**config.mk**
```make
export PLATFORM = asap7
export DESIGN_NAME = hwag_ign_channel_flat
export DESIGN_NICKNAME = d
export VERILOG_FILES = /design/src/rtl/hwag_pkg.sv /design/src/rtl/hwag_ign_channel_if.sv /design/src/rtl/hwag_cycle_angle.sv /design/src/rtl/hwag_ign_channel.sv /design/src/flat_wrapper.sv
export SDC_FILE = /design/constraint.sdc
export NUM_CORES = 1
export LEC_CHECK = 0
export BUFFER_PORTS_ARGS = -buffer_cell BUFx4_ASAP7_75t_R
export CORE_AREA = 1 1 20 20.2
export CORNER = WC
export CTS_CLUSTER_DIAMETER = 5
export CTS_CLUSTER_SIZE = 20
export DETAILED_ROUTE_END_ITERATION = 10
export DIE_AREA = 0 0 21 21.2
export PLACE_DENSITY = 0.57
export SKIP_LAST_GASP = 1
export SLEW_MARGIN = 30
export SYNTH_ARGS = -nofsm -noshare
export SYNTH_HDL_FRONTEND = slang
export SYNTH_HIERARCHICAL = 1
export SYNTH_MINIMUM_KEEP_SIZE = 0
export SYNTH_SLANG_ARGS = --single-unit
```
**constraint.sdc**
```tcl
# times in ps, capacitances in fF
create_clock -name clk -period 750 [get_ports clk]
set_clock_uncertainty 15 [all_clocks]
set_input_delay 75 -clock clk [delete_from_list [all_inputs] [get_ports clk]]
set_output_delay 75 -clock clk [all_outputs]
set_load 1 [all_outputs]
```
**src/rtl/hwag_pkg.sv**
```systemverilog
// Shared constants and types for the angle-generator output channels.
// Crank angle runs 0..3839 per revolution; the engine cycle spans two revolutions.
package hwag_pkg;

    localparam int ANGLE_W       = 24;
    localparam int CYC_W         = 13;
    localparam int DWELL_W       = 24;
    localparam int ANG_PER_REV   = 3840;
    localparam int ANG_PER_CYCLE = 7680;

    typedef enum logic [1:0] {
        OFF     = 2'd0,
        ARMED   = 2'd1,
        ON      = 2'd2,
        LOCKOUT = 2'd3
    } ign_state_t;

endpackage

```
**src/rtl/hwag_ign_channel_if.sv**
```systemverilog
// Configuration and status bus of one ignition/injection channel.
interface hwag_ign_channel_if #(
    parameter int CYC_W   = 13,
    parameter int DWELL_W = 24
);
    // wr_en is a single-cycle write strobe with no back-pressure: every cycle it is
    // high, wr_set/wr_reset/wr_max_dwell are captured into the shadow registers.
    logic               wr_en;
    logic [CYC_W-1:0]   wr_set;
    logic [CYC_W-1:0]   wr_reset;
    logic [DWELL_W-1:0] wr_max_dwell;
    logic               pending;
    logic               dwell_tmo;

    modport master (
        output wr_en, wr_set, wr_reset, wr_max_dwell,
        input  pending, dwell_tmo
    );

    modport slave (
        input  wr_en, wr_set, wr_reset, wr_max_dwell,
        output pending, dwell_tmo
    );

endinterface

```
**src/rtl/hwag_cycle_angle.sv**
```systemverilog
// Extends the crank angle counter to a 720-degree engine-cycle angle and flags
// angle events and cycle wraps; one instance can feed several channels.
module hwag_cycle_angle #(
    parameter int ANGLE_W = 24,
    parameter int CYC_W   = 13
) (
    input  logic               clk,
    input  logic               rst,
    input  logic               hwag_start,
    input  logic [ANGLE_W-1:0] acnt,
    input  logic               cam_phase,
    output logic [CYC_W-1:0]   cyc_angle,
    output logic               ang_evt,
    output logic               cyc_wrap
);
    import hwag_pkg::*;

    localparam int REV_MAX = ANG_PER_REV - 1;

    logic [CYC_W-1:0] acnt_c;
    logic [CYC_W-1:0] acnt_q, acnt_d;
    logic [CYC_W-1:0] cyc_prev_q, cyc_prev_d;
    logic             start_q, start_d;
    logic             phase_q, phase_d;
    logic             evt_q, evt_d;
    logic             evt_now;

    always_comb begin
        acnt_c  = (acnt > ANGLE_W'(REV_MAX)) ? CYC_W'(REV_MAX) : acnt[CYC_W-1:0];
        evt_now = hwag_start && (acnt_c != acnt_q);

        phase_d = phase_q;
        if (hwag_start && !start_q) begin
            phase_d = cam_phase;
        end else if (evt_now && (acnt_q == CYC_W'(REV_MAX)) && (acnt_c == '0)) begin
            phase_d = ~phase_q;
        end

        acnt_d     = acnt_c;
        start_d    = hwag_start;
        // The event flag is delayed so it lines up with the angle it produced.
        evt_d      = evt_now;
        cyc_prev_d = cyc_angle;
    end

    always_ff @(posedge clk) begin
        if (rst) begin
            acnt_q     <= '0;
            cyc_prev_q <= '0;
            start_q    <= 1'b0;
            phase_q    <= 1'b0;
            evt_q      <= 1'b0;
        end else begin
            acnt_q     <= acnt_d;
            cyc_prev_q <= cyc_prev_d;
            start_q    <= start_d;
            phase_q    <= phase_d;
            evt_q      <= evt_d;
        end
    end

    assign cyc_angle = phase_q ? (acnt_q + CYC_W'(ANG_PER_REV)) : acnt_q;
    assign ang_evt   = evt_q;
    assign cyc_wrap  = (cyc_angle == '0) && (cyc_prev_q != '0);

endmodule

```
**src/rtl/hwag_ign_channel.sv**
```systemverilog
// One ignition/injection output: on between double-buffered set/reset angles,
// with a clock-based maximum-dwell guard that locks the output off until the next cycle.
module hwag_ign_channel #(
    parameter int ANGLE_W = 24,
    parameter int CYC_W   = 13,
    parameter int DWELL_W = 24
) (
    input  logic                 clk,
    input  logic                 rst,
    input  logic                 hwag_start,
    input  logic [ANGLE_W-1:0]   acnt,
    input  logic                 cam_phase,
    hwag_ign_channel_if.slave    cfg,
    output logic                 out,
    output logic [CYC_W-1:0]     cyc_angle,
    output hwag_pkg::ign_state_t state
);
    import hwag_pkg::*;

    ign_state_t         state_q, state_d;
    logic [CYC_W-1:0]   set_q, set_d, reset_q, reset_d;
    logic [CYC_W-1:0]   sh_set_q, sh_set_d, sh_reset_q, sh_reset_d;
    logic [DWELL_W-1:0] maxd_q, maxd_d, sh_maxd_q, sh_maxd_d;
    logic [DWELL_W-1:0] dwell_q, dwell_d, dwell_inc;
    logic               pending_q, pending_d;
    logic               tmo_q, tmo_d;
    logic               ang_evt, cyc_wrap;
    logic               set_hit, reset_hit, dwell_hit, tmo_fire, apply;

    hwag_cycle_angle #(.ANGLE_W(ANGLE_W), .CYC_W(CYC_W)) u_cycle_angle (
        .clk        (clk),
        .rst        (rst),
        .hwag_start (hwag_start),
        .acnt       (acnt),
        .cam_phase  (cam_phase),
        .cyc_angle  (cyc_angle),
        .ang_evt    (ang_evt),
        .cyc_wrap   (cyc_wrap)
    );

    // dwell_inc counts the current ON cycle too, so the pulse lasts exactly max_dwell clocks.
    always_comb begin
        dwell_inc = (dwell_q == {DWELL_W{1'b1}}) ? dwell_q : dwell_q + 1'b1;
        dwell_hit = (maxd_q != '0) && (dwell_inc >= maxd_q);
        set_hit   = ang_evt && (cyc_angle == set_q) && (set_q != reset_q);
        reset_hit = ang_evt && (cyc_angle == reset_q);
        tmo_fire  = hwag_start && (state_q == ON) && !reset_hit && dwell_hit;
    end

    always_comb begin
        state_d = state_q;
        if (!hwag_start) begin
            state_d = OFF;
        end else begin
            case (state_q)
                OFF:     state_d = ARMED;
                ARMED:   if (set_hit) state_d = ON;
                ON: begin
                    if (reset_hit)      state_d = ARMED;
                    else if (dwell_hit) state_d = LOCKOUT;
                end
                LOCKOUT: if (cyc_wrap) state_d = ARMED;
                default: state_d = OFF;
            endcase
        end
    end

    always_comb begin
        out   = (state_q == ON);
        state = state_q;
    end

    // A write landing on a wrap stays in shadow; the copy takes the older shadow value.
    always_comb begin
        apply      = (state_q == OFF) || cyc_wrap;
        set_d      = apply ? sh_set_q   : set_q;
        reset_d    = apply ? sh_reset_q : reset_q;
        maxd_d     = apply ? sh_maxd_q  : maxd_q;
        sh_set_d   = cfg.wr_en ? cfg.wr_set       : sh_set_q;
        sh_reset_d = cfg.wr_en ? cfg.wr_reset     : sh_reset_q;
        sh_maxd_d  = cfg.wr_en ? cfg.wr_max_dwell : sh_maxd_q;
        pending_d  = cfg.wr_en ? 1'b1 : (apply ? 1'b0 : pending_q);
        tmo_d      = tmo_fire  ? 1'b1 : (cfg.wr_en ? 1'b0 : tmo_q);
        dwell_d    = (state_q == ON) ? dwell_inc : '0;
    end

    always_ff @(posedge clk) begin
        if (rst) begin
            state_q    <= OFF;
            set_q      <= '0;
            reset_q    <= '0;
            maxd_q     <= '0;
            sh_set_q   <= '0;
            sh_reset_q <= '0;
            sh_maxd_q  <= '0;
            dwell_q    <= '0;
            pending_q  <= 1'b0;
            tmo_q      <= 1'b0;
        end else begin
            state_q    <= state_d;
            set_q      <= set_d;
            reset_q    <= reset_d;
            maxd_q     <= maxd_d;
            sh_set_q   <= sh_set_d;
            sh_reset_q <= sh_reset_d;
            sh_maxd_q  <= sh_maxd_d;
            dwell_q    <= dwell_d;
            pending_q  <= pending_d;
            tmo_q      <= tmo_d;
        end
    end

    assign cfg.pending   = pending_q;
    assign cfg.dwell_tmo = tmo_q;

endmodule

```
**src/flat_wrapper.sv**
```systemverilog
// flat-port wrapper written by rule: the top's interface ports become plain ports
module hwag_ign_channel_flat import hwag_pkg::*;
#(
    parameter int ANGLE_W = 24,
    parameter int CYC_W   = 13,
    parameter int DWELL_W = 24
)
  (clk, rst, hwag_start, acnt, cam_phase, out, cyc_angle, state, cfg_wr_en, cfg_wr_set, cfg_wr_reset, cfg_wr_max_dwell, cfg_pending, cfg_dwell_tmo);
  hwag_ign_channel_if #(.CYC_W(CYC_W), .DWELL_W(DWELL_W)) cfg_i ();
  input  logic clk;
  input  logic rst;
  input  logic hwag_start;
  input  logic [ANGLE_W-1:0] acnt;
  input  logic cam_phase;
  output logic out;
  output logic [CYC_W-1:0] cyc_angle;
  output hwag_pkg::ign_state_t state;
  input wire logic [$bits(cfg_i.wr_en)-1:0] cfg_wr_en;
  input wire logic [$bits(cfg_i.wr_set)-1:0] cfg_wr_set;
  input wire logic [$bits(cfg_i.wr_reset)-1:0] cfg_wr_reset;
  input wire logic [$bits(cfg_i.wr_max_dwell)-1:0] cfg_wr_max_dwell;
  output wire logic [$bits(cfg_i.pending)-1:0] cfg_pending;
  output wire logic [$bits(cfg_i.dwell_tmo)-1:0] cfg_dwell_tmo;
  assign cfg_i.wr_en = cfg_wr_en;
  assign cfg_i.wr_set = cfg_wr_set;
  assign cfg_i.wr_reset = cfg_wr_reset;
  assign cfg_i.wr_max_dwell = cfg_wr_max_dwell;
  assign cfg_pending = cfg_i.pending;
  assign cfg_dwell_tmo = cfg_i.dwell_tmo;
  hwag_ign_channel #(.ANGLE_W(ANGLE_W), .CYC_W(CYC_W), .DWELL_W(DWELL_W)) u_core (.clk(clk), .rst(rst), .hwag_start(hwag_start), .acnt(acnt), .cam_phase(cam_phase), .cfg(cfg_i), .out(out), .cyc_angle(cyc_angle), .state(state));
endmodule
```
==> out/metrics.sh, run 1 <==
CRIT_ARRIVAL_PS=798
GRT.TOTAL_USAGE_PCT=6.716
DETAILEDPLACEMENTHPWL_UM=1859
MAX_SLEW_MARGIN_PCT=35.40
WORST_SETUP_PATH_STARTPOINT='u_core/dwell_q[4]$_SDFF_PP0_'
PATH_DELAY_FAMILY='simple AND/OR/NAND/NOR gates'
FINAL.FILL_COUNT=1679
FIRST_PASS_ITERS=4
CRIT_REQUIRED_PS=838
POSTCTSSETUPREPAIRBUFS=0
DRIVE_GT1_SHARE_PCT=44.57
FF2FF_SETUP_SLACK_PS=40
TOP_CELL_TYPE_BY_TOTAL_AREA_AFTER_SYNTHESIS='DFFHQNx1_ASAP7_75t_R'
HTREE_NUM_LEVELS=4
CTS.SINK_COUNT=156
HOLDCRITPATHCLASS='input pin to flop'
VDD_IR_DROP_MAX_mV=1.239
DRV_CAP=0
CTS_REPAIR_RESIZE_COUNT=0
FP.DIEW_UM=21
CRITICAL-PATH-MAX-STAGE-DELAY_PS=107
TIMING.CRITICAL_PATH.FANOUT_MAX=6
NUM_ROWS=70
SETUP.WORST_PATH.START_CLASS='flop'
FINAL_ANTENNA_NET_COUNT=0
FMAX_MHz=1409
CRIT_TYPE='flop to flop'
TIMING.RR.START='u_core/dwell_q[4]$_SDFF_PP0_'
VIA_COUNT_OF_THE_FIRST_GLOBAL_ROUTING_PASS=7734
CRITICAL_PATH.ENDPOINT_TYPE='flop'
DRC=0
ANTENNA-DIODE-COUNT=0
YS_WARN_COUNT=34
POWER.STATIC_LEAKAGE_nW=1633
WORST_SKEW_PAIR.LATE_LATENCY_PS=128
DR_WL_M3_UM=1160
DRT_ITER0_DRC=226
TIMING.CRITICAL_PATH.CELLS='OR5x1 -> OR4x1 -> OR5x1 -> XOR2x2 -> XOR2x2 -> AND3x1 -> NAND2x1 -> OA211x2 -> OA211x2 -> NOR2x2'
DP.CELLS=1074
DETAILROUTE.VIA_COUNT=8143
GLOBAL_ROUTE_WIRE_LENGTH_BEFORE_REPAIR_UM=3834
PLACE.PORT_BUFFERS=96
SYNTH.CELLS.MOST_FREQUENT='156 x DFFHQNx1_ASAP7_75t_R, 146 x BUFx2_ASAP7_75t_R, 118 x NAND2x1_ASAP7_75t_R, 111 x OA211x2_ASAP7_75t_R, 99 x INVx1_ASAP7_75t_R'
SYNTH_AREA_PER_CELL_UM2=0.1275
TRITONCTS='done'
MIN_PERIOD_PS=709.8
CLK_PIN_SLEW_WORST_PATHS_PS=28
ROUTEDLENGTHM2_UM=1077
RSZ_0062_RAISED_AFTER_GLOBAL_ROUTING='no'
YS_ASYNC_SR_FRACTION_PCT=0
GRT_OVERFLOW_TOTAL=0
SYNTH-SEQ-CELLS=156
POST_SYNTH_MAIN_AREA_CONTRIBUTORS='DFFHQNx1_ASAP7_75t_R 37%, OA211x2_ASAP7_75t_R 10%, BUFx2_ASAP7_75t_R 8.6%, NAND2x1_ASAP7_75t_R 8.3%, XOR2x2_ASAP7_75t_R 4.0%'
CTS.PATH.MAX_BUFFERS=2
SYNTH.CELL_AREA_UM2=124.5
CTS_BUFFERS=17
SIGNED_AREA_CHANGE_FROM_THE_SYNTHESIZED_NETLIST_TO_THE_FINAL_LAYOUT_PCT=11.56
DIE_AREA_UM2=445.2
OUTCOME='completed'
POWER.DENSITY_mW_PER_MM2=3460
DRT-TOTAL-WL_UM=2446
SETUP_VIOL_COUNT_FINAL=0
DIE_Y_UM=21.20
CTS-HOLD-FIX-BUFFERS=55
WORSTHOLDSTART='acnt[4]'
POST_LAYOUT_NETS=1089
WORST-SLEW-PIN-TRANSITION_PS=206.7
SYNTHCELLS=976
YOSYS.AREA.TOP_TYPE_SHARE_PCT=36.54
ROUTED_VIA_DENSITY=7.002
STARTING_DENSITY_PCT=34.75
FINAL.PERIOD_UTILIZATION_PCT=94.64
POST-SYNTH-TOP-COUNT-CELL='DFFHQNx1_ASAP7_75t_R'
CTS_ROOT_BUF='BUFx4_ASAP7_75t_R'
CORE-AREA_UM2=358.2
CRITICAL_PATH.N_BUFFERS_INVERTERS=0
GRT_MAX_DEGREE=70
CRITICAL_PATH.SLOWEST_CELL='OR5x1_ASAP7_75t_R'
WL_M4_UM=129
AVGROUTEDWIREPERCELL_UM=2.103
SYNTHFLOPTYPE='DFFHQNx1_ASAP7_75t_R'
YOSYS.CELL_TYPES.COUNT=42
MAPPEDNETLISTNETS=1055
PLACE.GP.CONGESTION=0.5665
FINAL_CELL_COUNT_NO_FILL=1163
DETAILEDPLACE.WORSTSLACK_PS=44.40
PIN_COUNT=97
FINAL_HOLD_VIOL_COUNT=0
SYNTH-SEQ-AREA-SHARE_PCT=36.54
FIN_WS_PS=40.21
FINAL.SETUP.TNS_PS=0
FINALMAXSLEWVIOLATIONS=0
[per-stage QoR]
stage	utilization, %	power, mW	cell area [um2]	hold slack (ps)
after floorplan	-	0.2895	124.5	62.86
after global placement	35.70	0.2982	127.9	94.38
after detailed placement	35.76	0.2985	128.1	93.49
after CTS	38.73	0.4833	138.7	2.025
after global routing	38.77	0.4944	138.9	2.623
final	38.77	0.4805	138.9	10.17
[kinds of logic (layout without fill, tap and decap cells)]
family / after synthesis / count (layout) / synth area share, %
AND/OR/NAND/NOR: 308 / 308 / 23.55
XOR/XNOR: 65 / 65 / 8.468
adder cells (fa/ha/maj): 6 / 6 / 0.6325
flip-flops: 156 / 156 / 36.54
buffers and inverters: 257 / 304 / 13.15
AO/OA/AOI/OAI: 184 / 184 / 17.65
[placed cells by master, fill, tap and decap left out, types with 4 or more instances in the layout]
cell type	synthesis	layout
AND2x2_ASAP7_75t_R	36	36
AND3x1_ASAP7_75t_R	14	14
AND4x1_ASAP7_75t_R	19	19
AND5x1_ASAP7_75t_R	14	14
AO21x1_ASAP7_75t_R	14	13
AO221x1_ASAP7_75t_R	9	9
AO22x1_ASAP7_75t_R	11	11
AOI21x1_ASAP7_75t_R	4	4
BUFx10_ASAP7_75t_R	0	16
BUFx2_ASAP7_75t_R	146	70
BUFx3_ASAP7_75t_R	6	4
BUFx4_ASAP7_75t_R	0	97
DFFHQNx1_ASAP7_75t_R	156	156
INVx1_ASAP7_75t_R	99	97
MAJx2_ASAP7_75t_R	6	6
NAND2x1_ASAP7_75t_R	118	118
NOR2x1_ASAP7_75t_R	20	20
NOR3x1_ASAP7_75t_R	5	5
OA211x2_ASAP7_75t_R	111	111
OA21x2_ASAP7_75t_R	14	14
OAI21x1_ASAP7_75t_R	8	8
OR2x2_ASAP7_75t_R	12	12
OR3x1_ASAP7_75t_R	17	17
OR4x1_ASAP7_75t_R	28	28
OR5x1_ASAP7_75t_R	18	18
XNOR2x1_ASAP7_75t_R	7	7
XNOR2x2_ASAP7_75t_R	26	26
XOR2x2_ASAP7_75t_R	31	31
[final timing paths]
kind,end,depth (start not counted)
max,u_core/state[0]$_SDFFE_PP0P_,10
min,u_core/u_cycle_angle/acnt_q[4]$_SDFF_PP0_,3
max reg2reg,u_core/state[0]$_SDFFE_PP0P_,10
min reg2reg,u_core/u_cycle_angle/cyc_prev_q[3]$_SDFF_PP0_,1
[sequential cells by signal, summed over array words and instances, names as in the netlist]
name                             count
u_core/reset_q                      13
u_core/u_cycle_angle/phase_q         1
u_core/maxd_q                       24
u_core/sh_set_q                     13
u_core/state                         2
u_core/dwell_q                      24
u_core/cfg.pending                   1
u_core/u_cycle_angle/ang_evt         1
u_core/cfg.dwell_tmo                 1
u_core/sh_reset_q                   13
u_core/u_cycle_angle/acnt_q         12
u_core/u_cycle_angle/cyc_prev_q     13
u_core/sh_maxd_q                    24
u_core/u_cycle_angle/start_q         1
u_core/set_q                        13
[worst min-delay path, stage by stage]
cell and delay (ps):
BUFx2_ASAP7_75t_R 23, BUFx4_ASAP7_75t_R 40, OA21x2_ASAP7_75t_R 36
[power breakdown]
| group | internal (mW) | switching (mW) | leakage (nW) | total (mW) |
|---|---|---|---|---|
| Clock | 0.0976 | 0.0870 | 108 | 0.185 |
| Sequential | 0.207 | 0.0130 | 435 | 0.220 |
| Combinational | 0.0456 | 0.0287 | 1090 | 0.0754 |
[layer usage]
| metal | global-route usage, % | share of wire (%) | vias up |
|---|---|---|---|
| M2 | 16.23 | 44 | 4421 |
| M6 | 0 | 0 | 0 |
| M3 | 12.74 | 47 | 323 |
| M7 | 0 | 0 | - |
| M1 | - | - | 3319 |
| M5 | 2.002 | 3.1 | 0 |
| M4 | 1.925 | 5.3 | 80 |
[final cells by class]
type	count	area, um2	share of cell area [%]
clock buffer	20	4.039	2.908
clock inverter	12	2.566	1.848
inverter	99	4.403	3.171
multi-input combinational	563	62.64	45.10
sequential	156	45.49	32.76
tap	140	4.082	2.940
timing repair buffer	173	15.66	11.28
Power figures use the tool's default switching activity.
==> run 2: changes to the inputs <==
--- a/config.mk
+++ b/config.mk
@@ -12,6 +12,7 @@
 export CTS_CLUSTER_SIZE = 20
 export DETAILED_ROUTE_END_ITERATION = 10
 export DIE_AREA = 0 0 21 21.2
+export GPL_TIMING_DRIVEN = 0
 export PLACE_DENSITY = 0.57
 export SKIP_LAST_GASP = 1
 export SLEW_MARGIN = 30
==> run 2 against run 1 <==
Via count is 4.7% higher. Global-route usage grew 0.49 points. Design area increased by 5.1%. Critical path depth up 2. Combinational power grew 12%. Routed wire length up 7.5%. Sequential power hardly changed. Setup slack got worse by 20 ps. Worst hold slack better by 0.85 ps. Register-to-register slack got worse by 20 ps. Largest cell class unchanged. Largest power group unchanged.
==> out/metrics.sh, run 2 (same netlist as run 1, synthesis figures left out) <==
OUTCOME='completed'
DRIVE_GT1_SHARE_PCT=48.88  # +4.3 points
CRIT_REQUIRED_PS=838  # about the same
DRC=0  # unchanged
LAYOUT_TOP_REGISTERS='u_core/dwell_q: 24 flops, u_core/maxd_q: 24 flops, u_core/sh_maxd_q: 24 flops'
MAX_SLEW_MARGIN_PCT=55.17  # +20 points
PLACE.GP.CONGESTION=0.5670  # about the same
POST_LAYOUT_NETS=1181  # +8.4%
CRITICAL-PATH-MAX-STAGE-DELAY_PS=82  # -25 ps
CORE_OCCUPANCY_IN_THE_FINISHED_LAYOUT_PCT=40.73  # +2.0 points
ROUTED_VIA_DENSITY=6.790  # -3.0%
CRITICAL_PATH.ENDPOINT_TYPE='flop'
RSZ_0062_RAISED_AFTER_GLOBAL_ROUTING='no'
FINAL_CELL_COUNT_NO_FILL=1255  # +7.9%
TIMING.CRITICAL_PATH.FANOUT_MAX=10  # +4
MOSTFREQUENTLAYOUTCELLS='157 x BUFx2_ASAP7_75t_R, 156 x DFFHQNx1_ASAP7_75t_R, 118 x NAND2x1_ASAP7_75t_R, 111 x OA211x2_ASAP7_75t_R, 99 x INVx1_ASAP7_75t_R'
DETAILROUTE.VIA_COUNT=8522  # +4.7%
SIGNED_AREA_CHANGE_FROM_THE_SYNTHESIZED_NETLIST_TO_THE_FINAL_LAYOUT_PCT=17.21
HTREE_NUM_LEVELS=4  # unchanged
DESIGN_AREA_UM2=145.9  # +5.1%
CTS.SINK_COUNT=156  # unchanged
WORST_SKEW_PAIR.LATE_LATENCY_PS=129  # about the same
PLACED_INSTANCE_AREA_UM2=138.4  # +8.0%
SETUP.WORST_PATH.START_CLASS='flop'
FINALPOWER_uW=494.7  # +3.0%
AVGROUTEDWIREPERCELL_UM=2.095  # -0.40%
FINALMAXSLEWVIOLATIONS=0  # unchanged
WORST-SLEW-PIN-TRANSITION_PS=143.4  # -63.27 ps
PLACE.PORT_BUFFERS=96  # unchanged
FINAL.FILL_COUNT=1773  # +5.6%
AREA_USED_BY_MULTI_INPUT_COMBINATIONAL_LOGIC_UM2=62.62  # about the same
CRIT_ARRIVAL_PS=818  # +20 ps
DRT_ITER0_DRC=231  # +2.2%
CRIT_TYPE='flop to flop'
PIN_COUNT=97  # unchanged
DP.CELLS=1212  # +13%
GRT.TOTAL_USAGE_PCT=7.203  # +0.49 points
CRITICAL_PATH.N_BUFFERS_INVERTERS=2  # +2
ANTENNA-DIODE-COUNT=0  # unchanged
DIE_AREA_UM2=445.2  # unchanged
DETAILEDPLACE.WORSTSLACK_PS=18.18  # -26.22 ps
CTS_ROOT_BUF='BUFx4_ASAP7_75t_R'
SETUP_VIOL_COUNT_FINAL=0  # unchanged
FINAL_ANTENNA_NET_COUNT=0  # unchanged
FINAL.PERIOD_UTILIZATION_PCT=97.29  # +2.7 points
STARTING_DENSITY_PCT=34.75  # unchanged
GLOBAL_ROUTE_WIRE_LENGTH_BEFORE_REPAIR_UM=4033  # +5.2%
FIN_WORST_HOLD_SLACK_PS=11.02  # +0.8501 ps
PATH_DELAY_FAMILY='simple AND/OR/NAND/NOR gates'
DRV_CAP=0  # unchanged
CTS.PATH.MAX_BUFFERS=2  # unchanged
DETAILEDPLACEMENTHPWL_UM=2047  # +10%
POWER.STATIC_LEAKAGE_nW=1794  # +9.8%
TIMING.CRITICAL_PATH.CELLS='BUFx3 -> OR5x1 -> BUFx3 -> OR3x1 -> OR4x1 -> XOR2x2 -> XOR2x2 -> AND3x1 -> NAND2x1 -> OA211x2 -> OA211x2 -> NOR2x2'
DRT-TOTAL-WL_UM=2629  # +7.5%
HOLDCRITPATHCLASS='input pin to flop'
MIN_PERIOD_PS=729.7  # +19.92 ps
GRT_OVERFLOW_TOTAL=0  # unchanged
FINAL.SETUP.TNS_PS=0  # unchanged
FP.DIEW_UM=21  # unchanged
FINAL_HOLD_VIOL_COUNT=0  # unchanged
CTS_REPAIR_RESIZE_COUNT=0  # unchanged
CORE-AREA_UM2=358.2  # unchanged
NUM_ROWS=70  # unchanged
CLK_PIN_SLEW_WORST_PATHS_PS=27  # about the same
FIRST_PASS_ITERS=4  # unchanged
TRITONCTS='done'
FMAX_MHz=1370  # -2.7%
FIN_WS_PS=20.30  # -19.92 ps
CTS_BUFFERS=17  # unchanged
POWER.DENSITY_mW_PER_MM2=3391  # -2.0%
GRT_MAX_DEGREE=17  # -76%
VDD_IR_DROP_MAX_mV=1.409  # +14%
CRITICAL_PATH.SLOWEST_CELL='OR5x1_ASAP7_75t_R'
MOST_FREQUENT_STANDARD_CELL_IN_THE_LAYOUT_EXCLUDING_FILL_AND_TAP_CELLS='BUFx2_ASAP7_75t_R'
FF_LATCH_AREA_UM2=45.49  # unchanged
VIA_COUNT_OF_THE_FIRST_GLOBAL_ROUTING_PASS=7779  # +0.58%
DIE_Y_UM=21.20  # unchanged
-- run 2: area by class of cell --
type | instances | share of cell area (%)
multi-input combinational | 563 | 42.92
sequential | 156 | 31.18
buffer | 158 | 8.254
timing repair buffer | 107 | 7.265
inverter | 99 | 2.968
clock buffer | 20 | 2.888
tap | 140 | 2.798
clock inverter | 12 | 1.729
-- run 2: metal layers --
metal / wire length [um] / GRT usage, % / up-vias
M7: 0 / 0 / -
M6: 0 / 0 / 0
M5: 91 / 2.399 / 0
M4: 121 / 1.731 / 92
M3: 1245 / 13.78 / 337
M2: 1171 / 17.36 / 4591
M1: - / - / 3502
-- run 2: path summary, 6_finish.rpt --
path,from,endpoint,slack (ps),depth (start not counted)
max,u_core/dwell_q[2]$_SDFF_PP0_,u_core/state[0]$_SDFFE_PP0P_,20,12
min,cfg_wr_en,u_core/cfg.pending$_SDFFE_PP0P_,11,3
max reg2reg,u_core/dwell_q[2]$_SDFF_PP0_,u_core/state[0]$_SDFFE_PP0P_,20,12
min reg2reg,u_core/u_cycle_angle/acnt_q[3]$_SDFF_PP0_,u_core/u_cycle_angle/cyc_prev_q[3]$_SDFF_PP0_,90,1
-- run 2: report_power, final --
part	internal, mW	leakage (nW)	switching [mW]	total [mW]
Combinational	0.0519	1250	0.0313	0.0845
Clock	0.102	112	0.0874	0.190
Sequential	0.207	435	0.0131	0.221
Total	0.361	1790	0.132	0.495
-- run 2: what timing repair did --
item                       CTS  global route
hold buffers                 5             1
hold endpoints to repair     5             1
setup buffers                0             5
setup endpoints to repair    0             1
-- run 2: worst reg2reg max path: stages (launching register included) --
cell and delay [ps]:
DFFHQNx1_ASAP7_75t_R 75, BUFx3_ASAP7_75t_R 41, OR5x1_ASAP7_75t_R 82, BUFx3_ASAP7_75t_R 50
OR3x1_ASAP7_75t_R 64, OR4x1_ASAP7_75t_R 62, XOR2x2_ASAP7_75t_R 51, XOR2x2_ASAP7_75t_R 57
AND3x1_ASAP7_75t_R 51, NAND2x1_ASAP7_75t_R 18, OA211x2_ASAP7_75t_R 58, OA211x2_ASAP7_75t_R 64
NOR2x2_ASAP7_75t_R 17
==> run 3: changes to the inputs <==
--- a/config.mk
+++ b/config.mk
@@ -6,14 +6,14 @@
 export NUM_CORES = 1
 export LEC_CHECK = 0
 export BUFFER_PORTS_ARGS = -buffer_cell BUFx4_ASAP7_75t_R
-export CORE_AREA = 1 1 20 20.2
+export CORE_AREA = 1 1 18.8 19
 export CORNER = WC
 export CTS_CLUSTER_DIAMETER = 5
 export CTS_CLUSTER_SIZE = 20
 export DETAILED_ROUTE_END_ITERATION = 10
-export DIE_AREA = 0 0 21 21.2
+export DIE_AREA = 0 0 19.8 20
 export GPL_TIMING_DRIVEN = 0
-export PLACE_DENSITY = 0.57
+export PLACE_DENSITY = 0.62
 export SKIP_LAST_GASP = 1
 export SLEW_MARGIN = 30
 export SYNTH_ARGS = -nofsm -noshare
==> run 3 against run 2 <==
Via count rose by 0.66%. Design area fell by 0.55%. Sequential share of layout area rose by 0.17 points. Global-route usage rose by 0.62 points. Power rose by 2.1%. Combinational power barely moved. Routed wire length fell by 4.1%. Maximum frequency fell by 0.10%.
==> out/metrics.sh, run 3 (same netlist as run 1, synthesis figures left out) <==
SETUP.WORST_PATH.START_CLASS='flop'
TRITONCTS='done'
CELL_INT_POWER_uW=377.0  # +4.4%
DIE_AREA_UM2=396.0  # -11%
CRITICAL-PATH-MAX-STAGE-DELAY_PS=81  # about the same
MOSTFREQUENTLAYOUTCELLS='156 x DFFHQNx1_ASAP7_75t_R, 153 x BUFx2_ASAP7_75t_R, 118 x NAND2x1_ASAP7_75t_R, 111 x OA211x2_ASAP7_75t_R, 99 x INVx1_ASAP7_75t_R'
FINALMAXSLEWVIOLATIONS=0  # unchanged
P_SWITCHING_uW=126.1  # -4.3%
FINAL.SETUP.TNS_PS=0  # unchanged
LAYOUT_TOP_REGISTERS='u_core/dwell_q: 24 flops, u_core/maxd_q: 24 flops, u_core/sh_maxd_q: 24 flops'
GR_M4_DEMAND_RESOURCE_PCT=1.831  # +0.10 points
FP.DIEW_UM=19.80  # -5.7%
FINAL_HOLD_VIOL_COUNT=0  # unchanged
USE_M3_PCT=15.16  # +1.4 points
CORE-AREA_UM2=316.6  # -12%
STARTING_DENSITY_PCT=39.32  # +4.6 points
POST_LAYOUT_NETS=1177  # -0.34%
GRT.BUSIEST_LAYER='M2'
DR_WL_M3_UM=1212  # -2.7%
FIN_WORST_HOLD_SLACK_PS=5.988  # -5.036 ps
FF2FF_SETUP_SLACK_PS=20  # about the same
DETAILEDPLACEMENTHPWL_UM=1975  # -3.5%
CRIT_REQUIRED_PS=837  # about the same
GRT_OVERFLOW_TOTAL=0  # unchanged
GLOBAL_ROUTE_WIRE_LENGTH_BEFORE_REPAIR_UM=3967  # -1.6%
CTS.SINK_COUNT=156  # unchanged
ROUTED_VIA_DENSITY=6.901  # +1.6%
OUTCOME='completed'
DRV_CAP=0  # unchanged
GRT_MAX_DEGREE=17  # unchanged
WL_M4_UM=120  # -0.83%
CRITICAL_PATH.SLOWEST_CELL='OR5x1_ASAP7_75t_R'
HOLDCRITPATHCLASS='input pin to flop'
CLK_PIN_SLEW_WORST_PATHS_PS=25  # -2 ps
DRT-TOTAL-WL_UM=2520  # -4.1%
SETUP_VIOL_COUNT_FINAL=0  # unchanged
FINAL_CELL_COUNT_NO_FILL=1243  # -0.96%
WORST_SKEW_PAIR.LATE_LATENCY_PS=127  # -2 ps
FMAX_MHz=1369  # -0.10%
DIE_Y_UM=20  # -5.7%
MIN_PERIOD_PS=730.4  # +0.7414 ps
VIA_COUNT_OF_THE_FIRST_GLOBAL_ROUTING_PASS=7984  # +2.6%
CTS_ROOT_BUF='BUFx4_ASAP7_75t_R'
PLACE.GP.CONGESTION=0.5788  # +2.1%
WORST-SLEW-PIN-TRANSITION_PS=142.3  # -1.102 ps
TIMING.CRITICAL_PATH.CELLS='BUFx3 -> OR5x1 -> BUFx3 -> OR3x1 -> OR4x1 -> XOR2x2 -> XOR2x2 -> AND3x1 -> NAND2x1 -> OA211x2 -> OA211x2 -> NOR2x2'
ANTENNA-DIODE-COUNT=0  # unchanged
SIGNED_AREA_CHANGE_FROM_THE_SYNTHESIZED_NETLIST_TO_THE_FINAL_LAYOUT_PCT=16.56
ROUTEDLENGTHM2_UM=1102  # -5.9%
MAX_SLEW_MARGIN_PCT=55.52  # +0.34 points
DRC=0  # unchanged
FINAL.FILL_COUNT=1622  # -8.5%
FINAL.PERIOD_UTILIZATION_PCT=97.39  # +0.099 points
CRITICAL_PATH.ENDPOINT_TYPE='flop'
CRITICAL_PATH.N_BUFFERS_INVERTERS=2  # unchanged
NUM_ROWS=66  # -5.7%
CTS.PATH.MAX_BUFFERS=2  # unchanged
PATH_DELAY_FAMILY='simple AND/OR/NAND/NOR gates'
PIN_COUNT=97  # unchanged
FINAL_ANTENNA_NET_COUNT=0  # unchanged
CRIT_TYPE='flop to flop'
RSZ_0062_RAISED_AFTER_GLOBAL_ROUTING='no'
GRT.TOTAL_USAGE_PCT=7.824  # +0.62 points
SWSHARE_PCT=24.98  # -1.7 points
MOST_FREQUENT_STANDARD_CELL_IN_THE_LAYOUT_EXCLUDING_FILL_AND_TAP_CELLS='DFFHQNx1_ASAP7_75t_R'
DRT_ITER0_DRC=173  # -25%
PLACE.PORT_BUFFERS=96  # unchanged
POWER.DENSITY_mW_PER_MM2=3480  # +2.6%
AVGROUTEDWIREPERCELL_UM=2.027  # -3.2%
TIMING.CRITICAL_PATH.FANOUT_MAX=10  # unchanged
CLOCK_GROUP_SHARE_OF_TOTAL_POWER_PCT=39.6  # +1.3 points
P_SEQ_SHARE_PCT=43.7  # -0.9 points
HTREE_NUM_LEVELS=4  # unchanged
USE_M2_PCT=18.85  # +1.5 points
CTS_BUFFERS=17  # unchanged
LOGIC_GATE_SHARE_OF_TOTAL_POWER_PCT=16.7  # -0.4 points
POWER.STATIC_LEAKAGE_nW=1799  # +0.30%
FIRST_PASS_ITERS=4  # unchanged
VDD_IR_DROP_MAX_mV=1.271  # -9.7%
DETAILROUTE.VIA_COUNT=8578  # +0.66%
DRIVE_GT1_SHARE_PCT=48.69  # -0.18 points
CRIT_ARRIVAL_PS=817  # about the same
DP.CELLS=1204  # -0.66%
run 3: power groups by stage:
stage	clock network, mW	logic, mW	registers, mW
after global placement	0	0.0837	0.227
after detailed placement	0	0.0839	0.227
after floorplan	0	0.0657	0.224
after CTS	0.203	0.0846	0.221
final	0.200	0.0842	0.221
after global routing	0.209	0.0884	0.222
run 3: final timing paths:
check                                                   endpoint  cells after the start                                      start
setup / recovery                    u_core/state[0]$_SDFFE_PP0P_                     12               u_core/dwell_q[2]$_SDFF_PP0_
hold / removal    u_core/u_cycle_angle/cyc_prev_q[12]$_SDFF_PP0_                      4                                        rst
setup reg to reg                    u_core/state[0]$_SDFFE_PP0P_                     12               u_core/dwell_q[2]$_SDFF_PP0_
hold reg to reg    u_core/u_cycle_angle/cyc_prev_q[3]$_SDFF_PP0_                      1  u_core/u_cycle_angle/acnt_q[3]$_SDFF_PP0_
run 3: cell type report:
class / count / area [um2] / area share [%]
multi-input combinational: 563 / 62.62 / 43.16
clock inverter: 10 / 1.458 / 1.005
timing repair buffer: 103 / 10.31 / 7.104
clock buffer: 22 / 5.001 / 3.447
buffer: 158 / 12.04 / 8.300
inverter: 99 / 4.330 / 2.984
sequential: 156 / 45.49 / 31.35
tap: 132 / 3.849 / 2.653
run 3: per-stage QoR:
stage                     utilization (%)  instance area (um2)  setup WS (ps)  power [mW]
after floorplan                         -                124.5          55.08      0.2895
after global placement              43.63                138.1          20.06      0.3104
after detailed placement            43.63                138.1          21.49      0.3108
after CTS                           45.79                145.0          15.06      0.5080
after global routing                45.83                145.1          1.634      0.5185
final                               45.83                145.1          19.55      0.5050
run 3: tightest hold or removal path: cells and delay by family:
kind / cells / cell delay [ps]
buffers and inverters: 3 / 67
and+or+nand+nor: 1 / 25
run 3: metal layers:
metal,vias to the layer above,share of wire (%)
M4,85,4.8
M2,4672,44
M7,-,0
M3,326,48
M6,0,0
M5,0,3.4
M1,3495,-
run 3: repair_timing:
action / in CTS / in global routing
resized for setup: 0 / 0
hold buffers: 5 / 0
endpoints found under the hold margin: 5 / 0
endpoints found under the setup margin: 0 / 1
setup buffers: 0 / 2
